**src/rtl/hdmi_pkg.sv**
```systemverilog
// Shared TMDS definitions for the HDMI channel transmitter and receiver:
// period modes, fixed code words and the stage-1 transition-minimisation encoder.
package hdmi_pkg;

  typedef enum logic [1:0] {
    MODE_CTRL  = 2'd0,
    MODE_VIDEO = 2'd1,
    MODE_TERC4 = 2'd2,
    MODE_GUARD = 2'd3
  } mode_e;

  localparam logic [9:0] CTRL_00 = 10'b1101010100;
  localparam logic [9:0] CTRL_01 = 10'b0010101011;
  localparam logic [9:0] CTRL_10 = 10'b0101010100;
  localparam logic [9:0] CTRL_11 = 10'b1010101011;

  localparam logic [9:0] GUARD_BR = 10'b1011001100;  // channels 0 and 2
  localparam logic [9:0] GUARD_G  = 10'b0100110011;  // channel 1

  function automatic logic [9:0] terc4_code(input logic [3:0] a);
    logic [9:0] c;
    case (a)
      4'h0: c = 10'b1010011100;
      4'h1: c = 10'b1001100011;
      4'h2: c = 10'b1011100100;
      4'h3: c = 10'b1011100010;
      4'h4: c = 10'b0101110001;
      4'h5: c = 10'b0100011110;
      4'h6: c = 10'b0110001110;
      4'h7: c = 10'b0100111100;
      4'h8: c = 10'b1011001100;
      4'h9: c = 10'b0100111001;
      4'hA: c = 10'b0110011100;
      4'hB: c = 10'b1011000110;
      4'hC: c = 10'b1010001110;
      4'hD: c = 10'b1001110001;
      4'hE: c = 10'b0101100011;
      default: c = 10'b1011000011;
    endcase
    return c;
  endfunction

  function automatic logic [3:0] popcount8(input logic [7:0] v);
    logic [3:0] n;
    n = '0;
    for (int i = 0; i < 8; i++) n = n + {3'b000, v[i]};
    return n;
  endfunction

  // qm[8] = 1 marks XOR chaining, 0 marks XNOR chaining.
  function automatic logic [8:0] tm_encode(input logic [7:0] d);
    logic [3:0] n1;
    logic       use_xnor;
    logic [8:0] q;
    n1       = popcount8(d);
    use_xnor = (n1 > 4'd4) || ((n1 == 4'd4) && !d[0]);
    q        = '0;
    q[0]     = d[0];
    for (int i = 1; i < 8; i++)
      q[i] = use_xnor ? ~(q[i-1] ^ d[i]) : (q[i-1] ^ d[i]);
    q[8] = ~use_xnor;
    return q;
  endfunction

endpackage

```
**src/rtl/hdmi_channel_tx.sv**
```systemverilog
// Single-lane TMDS encoder: stage 1 does transition minimisation, stage 2 applies
// DC balance or substitutes control/TERC4/guard codes. One symbol per clock.
module hdmi_channel_tx
  import hdmi_pkg::*;
#(
  parameter int CHANNEL = 0
) (
  input  logic       clk,
  input  logic       rst,
  input  logic [1:0] mode,
  input  logic [7:0] data,
  input  logic [1:0] ctrl,
  input  logic [3:0] aux,
  output logic [9:0] tmds,
  output logic       tmds_valid
);

  // Stage 1
  logic [8:0] qm_q, qm_d;
  logic [3:0] n1_q, n0_q, n1_d;
  mode_e      mode_q;
  logic [1:0] ctrl_q;
  logic [3:0] aux_q;

  assign qm_d = tm_encode(data);
  assign n1_d = popcount8(qm_d[7:0]);

  always_ff @(posedge clk or posedge rst) begin
    if (rst) begin
      qm_q   <= '0;
      n1_q   <= '0;
      n0_q   <= '0;
      mode_q <= MODE_CTRL;
      ctrl_q <= '0;
      aux_q  <= '0;
    end else begin
      qm_q   <= qm_d;
      n1_q   <= n1_d;
      n0_q   <= 4'd8 - n1_d;
      mode_q <= mode_e'(mode);
      ctrl_q <= ctrl;
      aux_q  <= aux;
    end
  end

  // Stage 2
  logic [9:0]        tmds_q, tmds_d;
  logic signed [4:0] cnt_q, cnt_d;
  logic signed [5:0] diff, cnt_w, sum;
  logic [1:0]        vld_pipe_q;
  logic              qm8;
  logic [7:0]        qm;

  assign qm8 = qm_q[8];
  assign qm  = qm_q[7:0];

  // 6-bit intermediates keep the disparity update free of 5-bit overflow.
  always_comb begin
    tmds_d = CTRL_00;
    cnt_d  = '0;
    diff   = $signed({2'b00, n1_q}) - $signed({2'b00, n0_q});
    cnt_w  = {cnt_q[4], cnt_q};
    sum    = '0;
    case (mode_q)
      MODE_CTRL: begin
        case (ctrl_q)
          2'b00:   tmds_d = CTRL_00;
          2'b01:   tmds_d = CTRL_01;
          2'b10:   tmds_d = CTRL_10;
          default: tmds_d = CTRL_11;
        endcase
      end
      MODE_TERC4: tmds_d = terc4_code(aux_q);
      MODE_GUARD: tmds_d = (CHANNEL == 1) ? GUARD_G : GUARD_BR;
      default: begin
        if ((cnt_q == 5'sd0) || (n1_q == n0_q)) begin
          tmds_d = {~qm8, qm8, qm8 ? qm : ~qm};
          sum    = qm8 ? (cnt_w + diff) : (cnt_w - diff);
        end else if ((!cnt_q[4] && (n1_q > n0_q)) || (cnt_q[4] && (n0_q > n1_q))) begin
          tmds_d = {1'b1, qm8, ~qm};
          sum    = cnt_w + $signed({4'b0000, qm8, 1'b0}) - diff;
        end else begin
          tmds_d = {1'b0, qm8, qm};
          sum    = cnt_w - $signed({4'b0000, ~qm8, 1'b0}) + diff;
        end
        cnt_d = sum[4:0];
      end
    endcase
  end

  always_ff @(posedge clk or posedge rst) begin
    if (rst) begin
      tmds_q     <= CTRL_00;
      cnt_q      <= '0;
      vld_pipe_q <= '0;
    end else begin
      tmds_q     <= tmds_d;
      cnt_q      <= cnt_d;
      vld_pipe_q <= {vld_pipe_q[0], 1'b1};
    end
  end

  assign tmds       = tmds_q;
  assign tmds_valid = vld_pipe_q[1];

endmodule
```
**config.mk**
```make
export PLATFORM = ihp-sg13g2
export DESIGN_NAME = hdmi_channel_tx
export DESIGN_NICKNAME = d
export VERILOG_FILES = /design/src/rtl/hdmi_pkg.sv /design/src/rtl/hdmi_channel_tx.sv
export SDC_FILE = /design/constraint.sdc
export NUM_CORES = 1
export LEC_CHECK = 0
export BUFFER_PORTS_ARGS = -buffer_cell sg13g2_buf_2
export CORE_UTILIZATION = 61
export CTS_CLUSTER_DIAMETER = 150
export DETAILED_ROUTE_END_ITERATION = 8
export GPL_ROUTABILITY_DRIVEN = 0
export PLACE_DENSITY = 0.82
export SKIP_LAST_GASP = 1
export SYNTH_ARGS = -nofsm -noshare
export SYNTH_HDL_FRONTEND = slang
export SYNTH_SLANG_ARGS = --single-unit
```
**constraint.sdc**
```tcl
create_clock -name clk -period 2.8 [get_ports clk]
set_input_delay 0.56 -clock clk [delete_from_list [all_inputs] [get_ports clk]]
set_output_delay 0.56 -clock clk [all_outputs]
set_load 0.02 [all_outputs]
```
==> results of run 1 <==
==> logic make-up after synthesis <==
| group | Yosys count | share of synthesized area |
|---|---|---|
| simple gates | 137 | 0.2188 |
| compound gates | 97 | 0.1738 |
| xor+xnor | 56 | 0.1458 |
| buf+inv | 46 | 0.06251 |
| flops | 40 | 0.3516 |
| mux | 14 | 0.04623 |
| other cells | 1 | 0.001302 |
==> placed cells by master, fill, tap and decap left out, drive strengths merged <==
master,synthesis,routed
nand2b,12,12
xnor2,32,32
nand2,29,29
a21oi,35,35
or2,5,5
and2,15,15
nor3,7,7
nand3,7,7
dfrbpq,40,40
tiehi,1,1
a221oi,7,7
nand3b,1,1
a22oi,12,12
buf,24,65
nor2b,14,14
and4,4,4
inv,22,22
nor2,26,26
mux2,14,14
o21ai,35,35
or3,3,3
a21o,8,8
xor2,24,24
nor4,8,8
and3,6,6
==> registers in the layout, summed over array words and instances (netlist names) <==
| signal | cells |
|---|---|
| tmds | 10 |
| qm_q | 9 |
| cnt_q | 5 |
| aux_q | 4 |
| n0_q | 3 |
| n1_q | 3 |
| ctrl_q | 2 |
| mode_q | 2 |
| vld_pipe_q | 2 |
==> where the power goes <==
part	switching [mW]	internal, mW
sequential	0.0546	0.942
combinational	0.663	0.533
clock	0.115	0.117
==> cell type report <==
type                       instances  area [sq um]
clock buffer                       9         130.6
sequential                        40          1960
multi-input combinational        304          3259
timing repair buffer              56         460.9
fill                             471          2682
tie                                1         7.258
inverter                          22         123.4
==> final timing paths <==
path | to | depth (start not counted) | start | slack [ns]
max reg2reg | cnt_q[4] | 10 | n1_q[2] | 0.81
max | n1_q[2] | 13 | data[1] | 0.45
min | vld_pipe_q[1] | 0 | vld_pipe_q[0] | 0.20
min in group asynchronous | n1_q[3] | 2 | rst | 0.65
max in group asynchronous | mode_q[0] | 5 | rst | 1.49
min reg2reg | vld_pipe_q[1] | 0 | vld_pipe_q[0] | 0.20
==> per-layer routing <==
metal / GRT usage / share of wire
Metal4: 0.002466 / 0.034
Metal5: 0 / 0
Metal3: 0.09800 / 0.40
Metal2: 0.2165 / 0.56
==> critical path, cell delays in order <==
cell	delay, ns
buf_2	0.06
buf_1	0.16
xor2_1	0.27
and3_1	0.18
nor4_1	0.04
a221oi_1	0.21
a22oi_1	0.15
nand2_2	0.14
buf_2	0.15
mux2_1	0.18
mux2_1	0.14
nor3_1	0.14
a221oi_1	0.07
==> impl_metrics.env, run 1 <==
export IMPL_antenna_left=0
export IMPL_dr_pass1_iters=4
export IMPL_ir_drop_v=0.004299
export IMPL_vias=2753
export IMPL_clock_latency_ns=0.22
export IMPL_grt_max_degree=9
export IMPL_outcome="finished clean"
export IMPL_cts_buffers=9
export IMPL_final_net_count=452
export IMPL_die_w_um=130.6
export IMPL_ys_flop_type="dfrbpq_1"
export IMPL_clock_sinks=40
export IMPL_dieArea_sq_mm=0.01705
export IMPL_syn_avg_cell_area_sq_um=14.26
export IMPL_postPlaceCellArea_sq_mm=0.005810
export IMPL_netlist_area_sq_mm=0.005574
export IMPL_core_sq_mm=0.008622
export IMPL_finalNonFillerCells=432
export IMPL_synth_most_common_cell="dfrbpq_1"
export IMPL_dieHeight_um=130.6
export IMPL_cp_arrival_ns=2.44
export IMPL_yosysWarnings=1
export IMPL_synth_cell_types=31
export IMPL_fin_setup_tns_ns=0
export IMPL_power_mw=2.427
export IMPL_antenna_cells=0
export IMPL_routed_wl_um=9140
export IMPL_max_freq_mhz=425.0
export IMPL_start_kind="primary input"
export IMPL_drtIter0Drc=175
export IMPL_hp_class="flop to flop"
export IMPL_metal2_length_um=5144
export IMPL_grt_pass1_wl_um=15130
export IMPL_port_buffers=28
export IMPL_syn_to_final_growth_pct=6.576
export IMPL_clkTransAtPathRegs_ns=0.04
export IMPL_metal3_length_um=3688
export IMPL_cts_root_buf="buf_4"
export IMPL_final_layout_size_suffix_gt1_frac=0.1019
export IMPL_worst_slack_ns=0.4472
export IMPL_drc_errors=0
export IMPL_yosysTopAreaCell="dfrbpq_1"
export IMPL_h_tree_depth=3
export IMPL_clockBufferDepth=2
export IMPL_wl_per_cell_um=21.16
export IMPL_finalCritPeriodShare=0.8403
export IMPL_worstPathRequired_ns=2.88
export IMPL_dp_cells=423
export IMPL_ios=29
export IMPL_fin_area_sq_mm=0.005940
export IMPL_rsz0062_at_grt="false"
export IMPL_post_cts_setup_buffers=0
export IMPL_cp_max_fo=8
export IMPL_relSlewSlack=0.8611
export IMPL_crit_type="primary input to flop"
export IMPL_overflow=0
export IMPL_dp_hpwl_um=7304
export IMPL_ys_seq_area_frac=0.3516
export IMPL_num_rows=24
export IMPL_yosys_top_cells_area="dfrbpq_1, xnor2_1, xor2_1"
export IMPL_synthTopCellsByCount="dfrbpq_1, a21oi_1, o21ai_1"
export IMPL_grt_total_usage=0.07520
export IMPL_ctsHoldBuffers=0
export IMPL_start_util=0.6465
export IMPL_synth_top_area_share=0.3516
export IMPL_report_final_slew_viol_count=0
export IMPL_worstSetupEndpointType="flop"
export IMPL_setup_viol=0
export IMPL_hold_viol_final=0
export IMPL_powerDensity_mw_per_mm2=408.5
export IMPL_drv_fanout=0
export IMPL_cts_resized=0
export IMPL_synth_seq_cells=40
export IMPL_whs_ns=0.1985
export IMPL_p_leak_nw=190.3
export IMPL_dp_slack_ns=0.2487
export IMPL_worst_pin_slew_ns=0.3483
export IMPL_grt_pass1_vias=2578
export IMPL_antenna_found_initial=0
export IMPL_cts_tree="built"
export IMPL_synth_fp_nets=409
export IMPL_maxCapViolCount=0
export IMPL_syn_inst=391
export IMPL_finClkSkew_ns=0.005264
export IMPL_wl_metal4_um=308
export IMPL_vias_per_cell=6.373
export IMPL_tap_cell_count=0
export IMPL_layout_min_cycle_time_ns=2.353
export IMPL_finish_utilization=0.6890
Note: power is estimated with default switching activity, not from simulation.
==> inputs of run 2 (changes only) <==
--- a/config.mk
+++ b/config.mk
@@ -5,8 +5,9 @@
 export SDC_FILE = /design/constraint.sdc
 export NUM_CORES = 1
 export LEC_CHECK = 0
+export ABC_AREA = 1
 export BUFFER_PORTS_ARGS = -buffer_cell sg13g2_buf_2
-export CORE_UTILIZATION = 61
+export CORE_UTILIZATION = 60
 export CTS_CLUSTER_DIAMETER = 150
 export DETAILED_ROUTE_END_ITERATION = 8
 export GPL_ROUTABILITY_DRIVEN = 0
==> constraint.sdc (replaced) <==
create_clock -name clk -period 2.4 [get_ports clk]
set_input_delay 0.48 -clock clk [delete_from_list [all_inputs] [get_ports clk]]
set_output_delay 0.48 -clock clk [all_outputs]
set_load 0.02 [all_outputs]
==> impl_metrics.env, run 2 <==
export IMPL_netlist_area_sq_mm=0.004788
export IMPL_cts_buffers=9
export IMPL_yosysWarnings=1
export IMPL_vias=2355
export IMPL_dieHeight_um=124.3
export IMPL_yosysTopAreaCell="dfrbpq_1"
export IMPL_worstSetupEndpointType="flop"
export IMPL_final_layout_size_suffix_gt1_frac=0.1686
export IMPL_h_tree_depth=3
export IMPL_fin_area_sq_mm=0.005588
export IMPL_synth_most_common_cell="inv_1"
export IMPL_syn_to_final_growth_pct=16.71
export IMPL_drtIter0Drc=93
export IMPL_synth_compound_area_frac=0.1258
export IMPL_antenna_cells=0
export IMPL_finClkSkew_ns=0.005544
export IMPL_synth_cell_types=25
export IMPL_ys_flop_type="dfrbpq_1"
export IMPL_grt_pass1_wl_um=12460
export IMPL_max_freq_mhz=401.9
export IMPL_ctsHoldBuffers=0
export IMPL_wl_per_cell_um=17.54
export IMPL_postPlaceCellArea_sq_mm=0.005282
export IMPL_die_w_um=124.3
export IMPL_crit_type="primary input to flop"
export IMPL_finalNonFillerCells=433
export IMPL_start_util=0.6202
export IMPL_overflow=0
export IMPL_synth_seq_cells=40
export IMPL_cts_tree="built"
export IMPL_outcome="complete, but fails checks"
export IMPL_path_buf_inv=2
export IMPL_tap_cell_count=0
export IMPL_synthSimpleGateAreaFrac=0.2630
export IMPL_routed_wl_um=7596
export IMPL_violations="negative setup slack"
export IMPL_syn_inst=355
export IMPL_yosys_top_cells_area="dfrbpq_1, xnor2_1, nand2_1"
export IMPL_muxShareOfSynthArea=0
export IMPL_grt_max_degree=9
export IMPL_powerDensity_mw_per_mm2=575.6
export IMPL_cp_max_fo=6
export IMPL_ys_seq_area_frac=0.4092
export IMPL_grt_total_usage=0.06889
export IMPL_largest_reg_flops=10
export IMPL_grt_pass1_vias=2272
export IMPL_synthXorXnorAreaFrac=0.1273
export IMPL_layout_min_cycle_time_ns=2.488
export IMPL_start_kind="primary input"
export IMPL_path_common_cell="nand3_1"
export IMPL_num_rows=23
export IMPL_setup_viol=4
export IMPL_core_sq_mm=0.007720
export IMPL_drc_errors=0
export IMPL_dp_cells=416
export IMPL_synthTopCellsByCount="inv_1, nand2_1, dfrbpq_1"
export IMPL_synth_fp_nets=373
export IMPL_worstPathRequired_ns=2.49
export IMPL_worst_pin_slew_ns=0.2470
export IMPL_layout_common_cells="inv_1, buf_1, dfrbpq_1"
export IMPL_cpPeakStageDelay_ns=0.14
export IMPL_synth_comb_area_leader="simple AND/OR/NAND/NOR gates"
export IMPL_synth_top_area_share=0.4092
export IMPL_final_common_cell="inv_1"
export IMPL_hp_class="flop to flop"
export IMPL_rsz0062_at_grt="true"
export IMPL_relSlewSlack=0.9015
export IMPL_fill_cells=390
export IMPL_cts_root_buf="buf_4"
export IMPL_drv_fanout=0
export IMPL_clkTransAtPathRegs_ns=0.04
export IMPL_port_buffers=28
export IMPL_final_net_count=453
export IMPL_critPathTopFamily="simple AND/OR/NAND/NOR gates"
export IMPL_p_leak_nw=163.2
export IMPL_ir_drop_v=0.004492
export IMPL_syn_avg_cell_area_sq_um=13.49
export IMPL_antenna_left=0
export IMPL_vias_per_cell=5.439
export IMPL_dieArea_sq_mm=0.01546
export IMPL_clock_sinks=40
export IMPL_clock_latency_ns=0.22
export IMPL_hold_viol_final=0
export IMPL_report_final_slew_viol_count=0
export IMPL_finalCritPeriodShare=1.037
export IMPL_maxCapViolCount=0
export IMPL_cp_arrival_ns=2.58
export IMPL_dr_pass1_iters=4
export IMPL_dp_hpwl_um=6043
export IMPL_critical_path_slowest_cell="nand3_1"
export IMPL_worst_slack_ns=-0.08799
export IMPL_antenna_found_initial=0
export IMPL_clockBufferDepth=2
export IMPL_ios=29
## run 2: logic make-up (layout without fill, tap and decap cells)
| logic type | Yosys count | in the layout |
|---|---|---|
| XOR/XNOR | 42 | 42 |
| AND/OR/NAND/NOR | 149 | 149 |
| flip-flops | 40 | 40 |
| AO/OA/AOI/OAI | 62 | 62 |
| other | 1 | 1 |
| buffers and inverters | 61 | 139 |
## run 2: layout make-up
| class | instances | area, sq um | share of cell area |
|---|---|---|---|
| clock buffers | 9 | 130.6 | 0.02338 |
| tie cells | 1 | 7.258 | 0.001299 |
| repair buffers | 70 | 633.2 | 0.1133 |
| multi-input cells | 253 | 2515 | 0.4500 |
| inverters | 60 | 342.9 | 0.06136 |
| flip-flops and latches | 40 | 1960 | 0.3506 |
## run 2: path summary, 6_finish.rpt
path	slack, ns	start	cells after the start	end
setup reg to reg	0.56	n1_q[1]	14	tmds[7]
hold / removal	0.20	vld_pipe_q[0]	0	vld_pipe_q[1]
min in group asynchronous	0.70	rst	3	n1_q[3]
setup / recovery	-0.09	data[1]	25	n0_q[3]
max in group asynchronous	1.37	rst	4	tmds[0]
hold reg to reg	0.20	vld_pipe_q[0]	0	vld_pipe_q[1]
## run 2: worst reg2reg max path, stage by stage (launching register included)
cell and delay [ns]:
dfrbpq_1 0.17, inv_1 0.04, nand2_1 0.05, inv_1 0.03
nor2_1 0.18, nand3_1 0.16, nand2b_1 0.10, nor2_1 0.05
a21oi_1 0.13, nor2_1 0.11, a21oi_1 0.19, buf_1 0.20
inv_1 0.12, o21ai_1 0.11, nand3_1 0.08
## run 2: report_power, final
part	total, mW	internal, mW	switching [mW]
Sequential	1.16	1.11	0.0487
Combinational	1.78	0.739	1.04
Clock	0.270	0.137	0.132
## run 2: timing repair
| item | CTS | global route |
|---|---|---|
| cloned | 0 | 0 |
| gates resized for setup | 7 | 9 |
| setup buffers | 3 | 5 |
| endpoints found under the setup margin | 3 | 6 |
| pin swaps | 12 | 19 |
## run 2: layer usage
| layer | GRT usage | wire length, um |
|---|---|---|
| Metal5 | 0 | 0 |
| Metal4 | 0 | 115 |
| Metal3 | 0.09492 | 2897 |
| Metal2 | 0.1936 | 4583 |
## run 2: through the flow
step                TNS [ns]  hold WS, ns  worst slack (ns)  utilization  power, mW
floorplan                  0       0.1836           0.05951            -      2.515
global placement     -0.7260       0.1837           -0.1751       0.6841      2.829
detailed placement    -1.423       0.1940           -0.2899       0.6841      2.890
CTS                        0       0.2044          0.005327       0.7100      3.183
global route          -1.529       0.2099           -0.3108       0.7239      3.479
finish               -0.2768       0.2028          -0.08799       0.7239      3.217
==> inputs of run 3 (changes only) <==
--- a/config.mk
+++ b/config.mk
@@ -7,12 +7,13 @@
 export LEC_CHECK = 0
 export ABC_AREA = 1
 export BUFFER_PORTS_ARGS = -buffer_cell sg13g2_buf_2
-export CORE_UTILIZATION = 60
+export CORE_UTILIZATION = 35
 export CTS_CLUSTER_DIAMETER = 150
 export DETAILED_ROUTE_END_ITERATION = 8
 export GPL_ROUTABILITY_DRIVEN = 0
-export PLACE_DENSITY = 0.82
+export RECOVER_POWER = 50
 export SKIP_LAST_GASP = 1
 export SYNTH_ARGS = -nofsm -noshare
 export SYNTH_HDL_FRONTEND = slang
 export SYNTH_SLANG_ARGS = --single-unit
+export TNS_END_PERCENT = 100
==> impl_metrics.env, run 3 (synthesis results as in run 2) <==
export IMPL_hp_class="flop to flop"
export IMPL_tap_cell_count=0
export IMPL_max_freq_mhz=409.9
export IMPL_finClkSkew_ns=0.003793
export IMPL_critical_path_slowest_cell="xnor2_1"
export IMPL_grt_pass1_vias=2286
export IMPL_setup_viol=3
export IMPL_report_final_slew_viol_count=0
export IMPL_rsz0062_at_grt="true"
export IMPL_outcome="complete, but fails checks"
export IMPL_core_sq_mm=0.01323
export IMPL_start_kind="primary input"
export IMPL_p_leak_nw=502.7
export IMPL_layout_min_cycle_time_ns=2.439
export IMPL_antenna_left=0
export IMPL_drtIter0Drc=113
export IMPL_postPlaceCellArea_sq_mm=0.005267
export IMPL_metal3_length_um=3080
export IMPL_drc_errors=0
export IMPL_wl_per_cell_um=17.25
export IMPL_syn_to_final_growth_pct=16.41
export IMPL_worst_path_stages=24
export IMPL_dp_slack_ns=-0.2737
export IMPL_ctsHoldBuffers=0
export IMPL_cts_buffers=9
export IMPL_largest_reg_flops=10
export IMPL_violations="negative setup slack"
export IMPL_cp_max_fo=5
export IMPL_antenna_cells=0
export IMPL_fin_area_sq_mm=0.005574
export IMPL_vias_per_cell=5.431
export IMPL_grt_total_usage=0.04520
export IMPL_critPathTopFamily="simple AND/OR/NAND/NOR gates"
export IMPL_h_tree_depth=3
export IMPL_dieHeight_um=152.0
export IMPL_cp_arrival_ns=2.54
export IMPL_clock_sinks=40
export IMPL_final_layout_size_suffix_gt1_frac=0.1667
export IMPL_cts_tree="built"
export IMPL_worst_slack_ns=-0.03949
export IMPL_worstSetupEndpointType="flop"
export IMPL_clkTransAtPathRegs_ns=0.04
export IMPL_finalCritPeriodShare=1.016
export IMPL_clockBufferDepth=2
export IMPL_dr_pass1_iters=4
export IMPL_wl_metal4_um=81
export IMPL_dp_cells=414
export IMPL_finalNonFillerCells=432
export IMPL_antenna_found_initial=0
export IMPL_cpPeakStageDelay_ns=0.15
export IMPL_ir_drop_v=0.01217
export IMPL_start_util=0.3620
export IMPL_grt_max_degree=9
export IMPL_path_buf_inv=3
export IMPL_maxCapViolCount=0
export IMPL_layout_common_cells="inv_1, nand2_1, dfrbpq_1, buf_1"
export IMPL_vias=2346
export IMPL_final_common_cell="inv_1"
export IMPL_ios=29
export IMPL_clock_latency_ns=0.21
export IMPL_num_rows=30
export IMPL_holdPathStages=0
export IMPL_crit_type="primary input to flop"
export IMPL_reg2reg_depth=13
export IMPL_worst_pin_slew_ns=0.2457
export IMPL_port_buffers=28
export IMPL_metal2_length_um=4291
export IMPL_drv_fanout=0
export IMPL_overflow=0
export IMPL_routed_wl_um=7452
export IMPL_path_cells="buf_16 -> nand2_2 -> nand3_1 -> nand3_1 -> nand3_1 -> and2_2 -> xnor2_1 -> xnor2_1 -> nand3_1 -> nand2_2 -> nand2_2 -> nand2_2 -> buf_1 -> xnor2_1 -> nand2_1 -> nand2_2 -> xor2_1 -> xnor2_1 -> nand2_1 -> nand2_2 -> nand2_2 -> inv_2 -> nand2_2 -> nand2_1"
export IMPL_path_common_cell="nand2_2"
export IMPL_worstPathRequired_ns=2.50
export IMPL_grt_pass1_wl_um=12490
export IMPL_cts_root_buf="buf_4"
export IMPL_powerDensity_mw_per_mm2=578.3
export IMPL_die_w_um=152.0
export IMPL_hold_viol_final=0
export IMPL_final_net_count=452
export IMPL_relSlewSlack=0.9020
export IMPL_dp_hpwl_um=6140
export IMPL_dieArea_sq_mm=0.02309
==> run 3: routing by layer <==
metal,vias to the layer above,track usage,part of all wire
Metal5,-,0,0
Metal4,0,0,0.011
Metal2,1007,0.1192,0.58
Metal3,26,0.06785,0.41
Metal1,1313,-,-
==> run 3: final timing paths <==
check,startpoint,to,slack (ns)
max,data[1],n0_q[2],-0.04
min,vld_pipe_q[0],vld_pipe_q[1],0.20
max reg2reg,n1_q[1],tmds[2],0.54
min reg2reg,vld_pipe_q[0],vld_pipe_q[1],0.20
max in group asynchronous,rst,tmds[2],1.29
min in group asynchronous,rst,n1_q[1],0.61
==> run 3: report_power, final <==
part / internal, mW / switching (mW)
logic: 0.748 / 1.05
clock network: 0.137 / 0.128
registers: 1.12 / 0.0489
==> run 3: repair_timing <==
action,CTS,global route
endpoints found under the setup margin,2,6
pin swaps,8,19
setup buffers,6,3
gates resized for setup,2,13
endpoints found under the hold margin,0,0
==> run 3: through the flow <==
| stage | hold WS, ns | setup TNS [ns] | util | power [mW] |
|---|---|---|---|---|
| floorplan | 0.1836 | 0 | - | 2.515 |
| global placement | 0.1861 | -0.6656 | 0.3982 | 2.841 |
| detailed placement | 0.1877 | -1.302 | 0.3982 | 2.893 |
| CTS | 0.1987 | -0.00001510 | 0.4122 | 3.191 |
| global route | 0.2029 | -1.019 | 0.4214 | 3.499 |
| finish | 0.1984 | -0.07623 | 0.4214 | 3.224 |
==> run 3: cell type report <==
| cell class | instances | area (sq um) |
|---|---|---|
| Multi-Input combinational cell | 253 | 2508 |
| Timing Repair Buffer | 69 | 626.0 |
| Tie cell | 1 | 7.258 |
| Sequential cell | 40 | 1960 |
| Fill cell | 844 | 7653 |
| Clock buffer | 9 | 130.6 |
| Inverter | 60 | 342.9 |
